**config.mk**
```make
export PLATFORM = asap7
export DESIGN_NAME = mult_div_unit
export DESIGN_NICKNAME = d
export VERILOG_FILES = /design/src/rtl/mult_div_unit.sv
export SDC_FILE = /design/constraint.sdc
export NUM_CORES = 1
export LEC_CHECK = 0
export ABC_AREA = 1
export BUFFER_PORTS_ARGS = -buffer_cell BUFx2_ASAP7_75t_R
export CELL_PAD_IN_SITES_DETAIL_PLACEMENT = 1
export CELL_PAD_IN_SITES_GLOBAL_PLACEMENT = 2
export CORE_MARGIN = 1
export CORE_UTILIZATION = 41
export CORNER = TC
export DETAILED_ROUTE_END_ITERATION = 10
export PLACE_DENSITY = 0.93
export SLEW_MARGIN = 20
export SYNTH_ARGS = -nofsm -noshare
export SYNTH_HDL_FRONTEND = slang
export SYNTH_SLANG_ARGS = --single-unit
export TNS_END_PERCENT = 20
```
**constraint.sdc**
```tcl
# times in ps, capacitances in fF
create_clock -name clk -period 900 [get_ports clk]
set_clock_uncertainty 10 [all_clocks]
set_input_delay 180 -clock clk [delete_from_list [all_inputs] [get_ports clk]]
set_output_delay 180 -clock clk [all_outputs]
set_load 1 [all_outputs]
```
**src/rtl/mult_div_unit.sv**
```systemverilog
// Iterative HI/LO multiply/divide engine: shift-add multiply and restoring divide,
// one bit per cycle, with MTHI/MTLO writes and a start/busy/done handshake.
module mult_div_unit #(
  parameter int unsigned WIDTH = 32,
  parameter int unsigned ITER  = 32
) (
  input  logic             clk,
  input  logic             reset,
  input  logic             start,
  input  logic [2:0]       op,
  input  logic [WIDTH-1:0] a,
  input  logic [WIDTH-1:0] b,
  output logic             busy,
  output logic             done,
  output logic [WIDTH-1:0] hi,
  output logic [WIDTH-1:0] lo
);

  localparam int unsigned W  = WIDTH;
  localparam int unsigned DW = 2 * WIDTH;
  localparam int unsigned CW = $clog2(ITER);

  typedef enum logic [1:0] {S_IDLE, S_RUN, S_FINISH} state_e;

  state_e          state_q, state_d;
  logic [CW-1:0]   count_q, count_d;
  logic [DW-1:0]   acc_q, acc_d;
  logic [W-1:0]    m_q, m_d;
  logic [W-1:0]    rem_q, rem_d;
  logic            is_div_q, is_div_d;
  logic            neg_res_q, neg_res_d;
  logic            neg_a_q, neg_a_d;
  logic            bzero_q, bzero_d;
  logic            busy_q, busy_d;
  logic            done_q, done_d;
  logic [W-1:0]    hi_q, hi_d;
  logic [W-1:0]    lo_q, lo_d;

  // Datapath for one iteration and the signed fix-up at FINISH
  logic [W:0]      mul_sum;
  logic [W:0]      rem_shift;
  logic            sub_ok;
  logic [W-1:0]    trial;
  logic [DW-1:0]   prod_fix;
  logic [W-1:0]    quo_fix;
  logic [W-1:0]    rem_fix;
  logic            sgn;
  logic [W-1:0]    a_mag;
  logic [W-1:0]    b_mag;

  assign mul_sum   = {1'b0, acc_q[DW-1:W]} + (acc_q[0] ? {1'b0, m_q} : (W+1)'(0));
  assign rem_shift = {rem_q, acc_q[W-1]};
  assign sub_ok    = rem_shift >= {1'b0, m_q};
  // Difference always fits in W bits when the subtract succeeds
  assign trial     = rem_shift[W-1:0] - m_q;
  assign prod_fix  = neg_res_q ? (~acc_q + DW'(1)) : acc_q;
  assign quo_fix   = neg_res_q ? (~acc_q[W-1:0] + W'(1)) : acc_q[W-1:0];
  assign rem_fix   = neg_a_q ? (~rem_q + W'(1)) : rem_q;
  assign sgn       = op[0];
  assign a_mag     = (sgn && a[W-1]) ? (~a + W'(1)) : a;
  assign b_mag     = (sgn && b[W-1]) ? (~b + W'(1)) : b;

  always_comb begin
    state_d   = state_q;
    count_d   = count_q;
    acc_d     = acc_q;
    m_d       = m_q;
    rem_d     = rem_q;
    is_div_d  = is_div_q;
    neg_res_d = neg_res_q;
    neg_a_d   = neg_a_q;
    bzero_d   = bzero_q;
    busy_d    = busy_q;
    done_d    = 1'b0;
    hi_d      = hi_q;
    lo_d      = lo_q;

    case (state_q)
      S_IDLE: begin
        if (start) begin
          case (op)
            3'b000, 3'b001, 3'b010, 3'b011: begin
              is_div_d  = op[1];
              neg_res_d = sgn && (a[W-1] ^ b[W-1]);
              neg_a_d   = sgn && a[W-1];
              bzero_d   = (b == '0);
              rem_d     = '0;
              count_d   = '0;
              busy_d    = 1'b1;
              state_d   = S_RUN;
              if (op[1]) begin
                acc_d = {W'(0), a_mag};
                m_d   = b_mag;
              end else begin
                acc_d = {W'(0), b_mag};
                m_d   = a_mag;
              end
            end
            3'b100:  hi_d = a;
            3'b101:  lo_d = a;
            default: ;
          endcase
        end
      end

      S_RUN: begin
        if (is_div_q) begin
          acc_d[W-1:0] = {acc_q[W-2:0], sub_ok};
          rem_d        = sub_ok ? trial : rem_shift[W-1:0];
        end else begin
          acc_d = {mul_sum, acc_q[W-1:1]};
        end
        count_d = count_q + CW'(1);
        if (count_q == CW'(ITER - 1)) begin
          state_d = S_FINISH;
        end
      end

      S_FINISH: begin
        if (is_div_q) begin
          hi_d = rem_fix;
          lo_d = bzero_q ? '1 : quo_fix;
        end else begin
          hi_d = prod_fix[DW-1:W];
          lo_d = prod_fix[W-1:0];
        end
        done_d  = 1'b1;
        busy_d  = 1'b0;
        state_d = S_IDLE;
      end

      default: state_d = S_IDLE;
    endcase
  end

  always_ff @(posedge clk or posedge reset) begin
    if (reset) begin
      state_q   <= S_IDLE;
      count_q   <= '0;
      acc_q     <= '0;
      m_q       <= '0;
      rem_q     <= '0;
      is_div_q  <= 1'b0;
      neg_res_q <= 1'b0;
      neg_a_q   <= 1'b0;
      bzero_q   <= 1'b0;
      busy_q    <= 1'b0;
      done_q    <= 1'b0;
      hi_q      <= '0;
      lo_q      <= '0;
    end else begin
      state_q   <= state_d;
      count_q   <= count_d;
      acc_q     <= acc_d;
      m_q       <= m_d;
      rem_q     <= rem_d;
      is_div_q  <= is_div_d;
      neg_res_q <= neg_res_d;
      neg_a_q   <= neg_a_d;
      bzero_q   <= bzero_d;
      busy_q    <= busy_d;
      done_q    <= done_d;
      hi_q      <= hi_d;
      lo_q      <= lo_d;
    end
  end

  assign busy = busy_q;
  assign done = done_q;
  assign hi   = hi_q;
  assign lo   = lo_q;

endmodule

```
==> results of run 1 <==
==> cells by family (layout without fill, tap and decap cells) <==
| logic type | count (synthesis) | count (layout) | synth area share [%] |
|---|---|---|---|
| XOR/XNOR | 142 | 142 | 6.87 |
| other | 1 | 205 | 0.0131 |
| AO/OA/AOI/OAI | 914 | 914 | 30.8 |
| AND/OR/NAND/NOR | 1076 | 1076 | 29.9 |
| adder cells (fa/ha/maj) | 3 | 3 | 0.162 |
| flip-flops | 205 | 205 | 23.3 |
| buffers and inverters | 569 | 623 | 8.96 |
==> synth_stat cells, types with 8 or more instances <==
| cell type | count |
|---|---|
| OR2x2 | 17 |
| NAND2x1 | 298 |
| BUFx3 | 8 |
| AND4x1 | 22 |
| AOI21x1 | 188 |
| NOR3x1 | 22 |
| DFFASRHQNx1 | 205 |
| NAND3x1 | 37 |
| AO21x1 | 224 |
| AND3x1 | 108 |
| BUFx4f | 9 |
| XNOR2x1 | 11 |
| XNOR2x2 | 35 |
| OAI22x1 | 11 |
| AO32x1 | 10 |
| NOR2x1 | 272 |
| AOI221x1 | 17 |
| OR3x1 | 81 |
| OA21x2 | 112 |
| AOI22x1 | 10 |
| OA22x2 | 27 |
| INVx1 | 430 |
| AO22x1 | 19 |
| BUFx2 | 108 |
| XOR2x2 | 96 |
| AO221x1 | 38 |
| AND2x2 | 197 |
| OAI21x1 | 255 |
==> layout by cell type, fill, tap and decap left out, types with 5 or more instances in the layout <==
cell type,count
OR4x1,5
OA22x2,27
AND2x4,7
AO221x1,38
AO32x1,10
NAND2x1,298
XOR2x2,96
BUFx16f,13
INVx2,8
BUFx2,137
AO22x1,19
NAND3x1,37
DFFASRHQNx1,205
INVx1,426
XNOR2x2,35
AND2x2,197
XNOR2x1,11
AO21x1,224
OA21x2,112
AOI21x1,188
OAI22x1,11
OAI21x1,255
BUFx3,23
AOI221x1,17
OR3x1,81
OR2x2,17
NOR2x1,272
AND3x1,108
NOR3x1,22
TIEHIx1,205
AOI22x1,10
AND4x1,22
==> metal layers <==
layer / global-route usage, % / vias to the layer above / routed length (um)
M1: - / 9871 / -
M2: 35.2 / 16000 / 4230
M3: 27.7 / 2152 / 5240
M4: 5.18 / 177 / 1660
M5: 2.19 / 6 / 275
M6: 0.141 / 4 / 11
M7: 0.197 / - / 18
==> through the flow <==
step	setup WS (ps)	utilization, %	power [W]
after floorplan	148	-	0.00243
after global placement	330	43.6	0.00278
after detailed placement	327	43.6	0.00279
after CTS	352	44.3	0.00302
after global routing	327	44.4	0.00315
final	334	44.4	0.00306
==> critical path: cells and delay by family (launching register included) <==
| kind | cells | cell delay, ps |
|---|---|---|
| compound gates | 4 | 120 |
| buf+inv | 2 | 221 |
| flops | 1 | 85 |
| simple gates | 1 | 94 |
==> worst paths after layout <==
kind | from | end | depth (start not counted)
setup / recovery | state_q[1] | acc_q[0] | 7
hold / removal | lo[21] | lo[21] | 1
setup reg to reg | state_q[1] | acc_q[0] | 7
hold reg to reg | lo[21] | lo[21] | 1
max in group asynchronous | reset | m_q[4] | 3
min in group asynchronous | reset | hi[6] | 2
==> cell type report <==
type	count	area (sq um)
inverters	436	19.3
clock buffers	18	4.69
clock inverters	7	1.20
tie cells	205	8.97
multi-input cells	2135	226
flip-flops and latches	205	77.7
well taps	263	7.67
fillers	5654	449
repair buffers	162	12.7
==> power breakdown <==
group	internal [W]	switching (W)
Sequential	0.000427	0.000197
Clock	0.000114	0.000117
Combinational	0.000905	0.00130
Total	0.00145	0.00162
==> registers in the layout, summed over array words and instances, names as in the netlist <==
register   cells
neg_res_q      1
busy           1
count_q        5
rem_q         32
lo            32
hi            32
is_div_q       1
bzero_q        1
neg_a_q        1
state_q        2
done           1
acc_q         64
m_q           32
==> flow_summary.ini, run 1 <==
[floorplanning]
core_area_sq_um = 807
io_pins = 136
start_util_pct = 41.3
die_width_um = 30.5
rows = 105
dieHeight_um = 30.5
dieArea_sq_um = 932

[clocking]
cts-root-buf = BUFx8
htreeDepth = 1
cts_buffers = 15
clockBufferDepth = 3
cts_sinks = 205
post-cts-setup-buffers = 0
ctsResizeCount = 0
cts_tree = done
path_clk_slew_ps = 17
insertion_delay_ps = 87
ctsHoldBuffers = 0

[placed_design]
gp_congestion = 0.650
dp_hpwl_um = 9340
placed_cells_incl_taps = 3404
port_buffers = 135
dpl_cell_area_sq_um = 352

[timing]
setup_viol = 0
maxSlewViolCount = 0
clock.fmax_mhz = 1770
final-hold-violation-count = 0
tightest_slew_ps = 265
slew_headroom_pct = 17.3
min_period_ps = 566
finalCritPeriodShare_pct = 62.9
rsz0062_at_grt = false
fin_setup_tns_ps = 0
whs_ps = 47.0

[route]
first_pass_iters = 6
via_per_inst = 8.22
ant_nets = 0
via_count = 28200
wl_um = 11400
wire_per_inst_um = 3.33
drt-initial-drc-count = 628
drc = 0

[global_route]
overflow = 0
grt_max_degree = 80
grt_pass1_vias = 24500
groute.usage.overall_pct = 14.4
grt_first_pass_wirelength_um = 16100

[synth]
synthArstFlopShare_pct = 100
ys.flop_type = DFFASRHQNx1
netlist_area_sq_um = 334
syn_avg_cell_area_sq_um = 0.115
yosys_warnings = 1
ys_ff_latch = 205
synth_area_leaders = DFFASRHQNx1, OAI21x1, NAND2x1
synth.largest_area_cell = DFFASRHQNx1
yosysTopAreaCellShare_pct = 23.3
syn_inst = 2910
ys_types = 43
ys_seq_area_share_pct = 23.3

[critical_path]
startpoint_type = register
cp_max_fo = 23
path_class = register to register
end_kind = register
critical_path.most_common_cell = INVx1
crit_chain = INVx1, NOR2x1, INVx1, OA21x2, OAI21x1, OA211x2, AOI22x1
rrSetupSlack_ps = 334
slowest_delay_ps = 160
cp.arrival_ps = 616
worstPathRequired_ps = 950
cp_slowest_cell = INVx1

[finish]
drive_above_1_share_pct = 21.9
fin_cells = 3431
fin_area_sq_um = 358
area_growth_pct = 7.37
nets = 3232
n_antenna_cell = 0

[outcome]
status = finished, final reports clean

[power_and_ir_drop]
p_leak_nw = 250
power_density_nw_per_um2 = 8550
vdd_drop_max_mv = 2.48

[job]
max_cap_viol_count = 0

[min_path]
min_path_type = register to register
(Power assumes the default switching activity.)
==> run 2, diff against run 1 <==
ABC_AREA = 0   (was 1)
CORE_UTILIZATION = 42   (was 41)
clock period = 542 ps   (was 900 ps; I/O delays follow)
==> run 2 against run 1 <==
Global-route usage fell by 1.2 points. Sequential share of layout area rose by 2.2 points. Combinational power rose by 64%. Synthesized cell count fell by 19%. Die area fell by 12%. Area after synthesis fell by 10%. Critical path depth rose by 6. Flip-flop and latch count did not move. Critical path type unchanged. Critical endpoint is now acc_q[61]. Largest power group unchanged.
==> flow_summary.ini, run 2 <==
[outcome]
status = finished, final reports clean

[power_and_ir_drop]
vdd_drop_max_mv = 4.70
pwr-share-clk_pct = 7.8
p_seq_share_pct = 21.8
p_leak_nw = 236
p_int_w = 0.00287
p_sw_share_pct = 44.2
power_density_nw_per_um2 = 15800
power_switching_w = 0.00227
power_frac_comb_pct = 70.3

[timing]
setup_viol = 0
maxSlewViolCount = 0
tightest_slew_ps = 232
final-hold-violation-count = 0
min_period_ps = 534
rsz0062_at_grt = true
clock.fmax_mhz = 1870
fin_setup_tns_ps = 0
slew_headroom_pct = 27.6
finalCritPeriodShare_pct = 98.4

[clocking]
post-cts-setup-buffers = 0
cts_sinks = 205
htreeDepth = 1
insertion_delay_ps = 87
path_clk_slew_ps = 17
ctsResizeCount = 0
clockBufferDepth = 3
ctsHoldBuffers = 0
cts-root-buf = BUFx8
cts_tree = done
cts_buffers = 15

[synth]
yosys_warnings = 1
yosysTopAreaCellShare_pct = 26.0
ys_types = 39
syn_inst = 2366
synth_common_cells = XNOR2x2, AO21x1, BUFx2, DFFASRHQNx1, INVx1
synth.largest_area_cell = DFFASRHQNx1
ys_seq_area_share_pct = 26.0
yosysMostFrequentCell = XNOR2x2
syn_avg_cell_area_sq_um = 0.126
ys_ff_latch = 205
ys.flop_type = DFFASRHQNx1
synth_area_leaders = DFFASRHQNx1, XNOR2x2, AO21x1
synthArstFlopShare_pct = 100
netlist_area_sq_um = 299

[placed_design]
gp_congestion = 0.650
dp_hpwl_um = 7360
port_buffers = 135
placed_cells_incl_taps = 2838

[critical_path]
timing.rr.end = acc_q[61]
startpoint_type = register
worstPathRequired_ps = 591
reg2reg_from = acc_q[0]
rrSetupSlack_ps = 8
end_kind = register
r2r_cells = 13
cp.arrival_ps = 582
setup.worst_path.start = acc_q[0]
cp_max_fo = 6
path_class = register to register
crit_path_end = acc_q[61]

[route]
via_per_inst = 8.61
drc = 0
drt-initial-drc-count = 675
wire_per_inst_um = 3.29
ant_nets = 0
wl_um = 9420
first_pass_iters = 4
via_count = 24700

[finish]
mostFrequentLayoutCell = XNOR2x2
area_growth_pct = 8.66
regMostFlops = acc_q
fin_cells = 2863
drive_above_1_share_pct = 39.3
largest_reg_flops = 64
final_cell_mix = XNOR2x2, AO21x1, DFFASRHQNx1, TIEHIx1, INVx1
n_antenna_cell = 0
nets = 2681

[floorplanning]
die_width_um = 28.7
start_util_pct = 42.4
rows = 98
dieHeight_um = 28.7
dieArea_sq_um = 822
core_area_sq_um = 704
io_pins = 136

[global_route]
grt_first_pass_wirelength_um = 13600
grt_max_degree = 84
overflow = 0
grt_pass1_vias = 21800
groute.usage.overall_pct = 13.3

[min_path]
min_path_type = input pin to async pin

[job]
max_cap_viol_count = 0
run 2: cell count changes after synthesis, moves of 103 or more:
cell / before / now
INVx1: 430 / 183
XNOR2x2: 35 / 223
NOR2x1: 272 / 91
OAI21x1: 255 / 83
OA211x2: 1 / 136
NAND2x1: 298 / 164
AOI21x1: 188 / 59
BUFx2: 108 / 211
run 2: layer usage:
layer  wire length [um]  part of all wire [%]  GRT usage (%)
M2                 3340                    36           31.6
M3                 4530                    48           26.6
M4                 1240                    13           3.86
M5                  275                   2.9           2.51
M6                   22                  0.23          0.224
M7                    0                     0              0
run 2: worst min path at each step:
stage | to | slack, ps
floorplan | bzero_q | 47
global placement | bzero_q | 49
detailed placement | bzero_q | 49
CTS | rem_q[31] | 26
global route | rem_q[31] | 18
finish | rem_q[31] | 21
run 2: layout make-up:
cell class                 count  area (sq um)
clock inverter                 2         0.175
clock buffer                  23          5.86
tap                          246          7.17
inverter                     183          8.09
fill                        4622           380
tie                          205          8.97
sequential                   205          77.7
multi-input combinational   1765           198
timing repair buffer         234          19.1
run 2: per-stage QoR:
stage	area, sq um	worst slack (ps)	hold WS (ps)	utilization (%)	total power, W
2_1_floorplan	309	-61.5	46.7	-	0.00419
3_3_place_gp	319	-1.49	48.7	45.2	0.00465
3_5_place_dp	319	-4.09	49.0	45.2	0.00471
4_1_cts	325	14.0	26.5	46.1	0.00512
5_1_grt	325	-0.199	17.9	46.1	0.00530
6_report	325	8.44	21.1	46.1	0.00514
run 2: kinds of logic after synthesis:
family          after synthesis  synth area share [%]
fa+ha+maj                    39                  1.76
flops                       205                  26.0
simple gates                731                  22.0
compound gates              727                  28.0
other cells                   1                0.0146
xor+xnor                    268                  14.4
buf+inv                     395                  7.86
run 2: power groups by stage:
| stage | clock network [W] | logic, W | registers [W] |
|---|---|---|---|
| finish | 0.000403 | 0.00362 | 0.00112 |
| global route | 0.000419 | 0.00375 | 0.00114 |
| CTS | 0.000406 | 0.00360 | 0.00112 |
| detailed placement | 0 | 0.00359 | 0.00113 |
| global placement | 0 | 0.00353 | 0.00112 |
| floorplan | 0 | 0.00327 | 0.000917 |
run 2: critical path, stage by stage (launching register included):
cell and delay [ps]:
DFFASRHQNx1 79, OR3x1 29, INVx1 13, FAx1 52, AOI221x1 26, AO221x1 41
AO32x1 37, AND4x1 22, OR4x1 43, AO222x2 49, AO21x1 30, AO21x2 34
XNOR2x2 29, OAI21x1 11
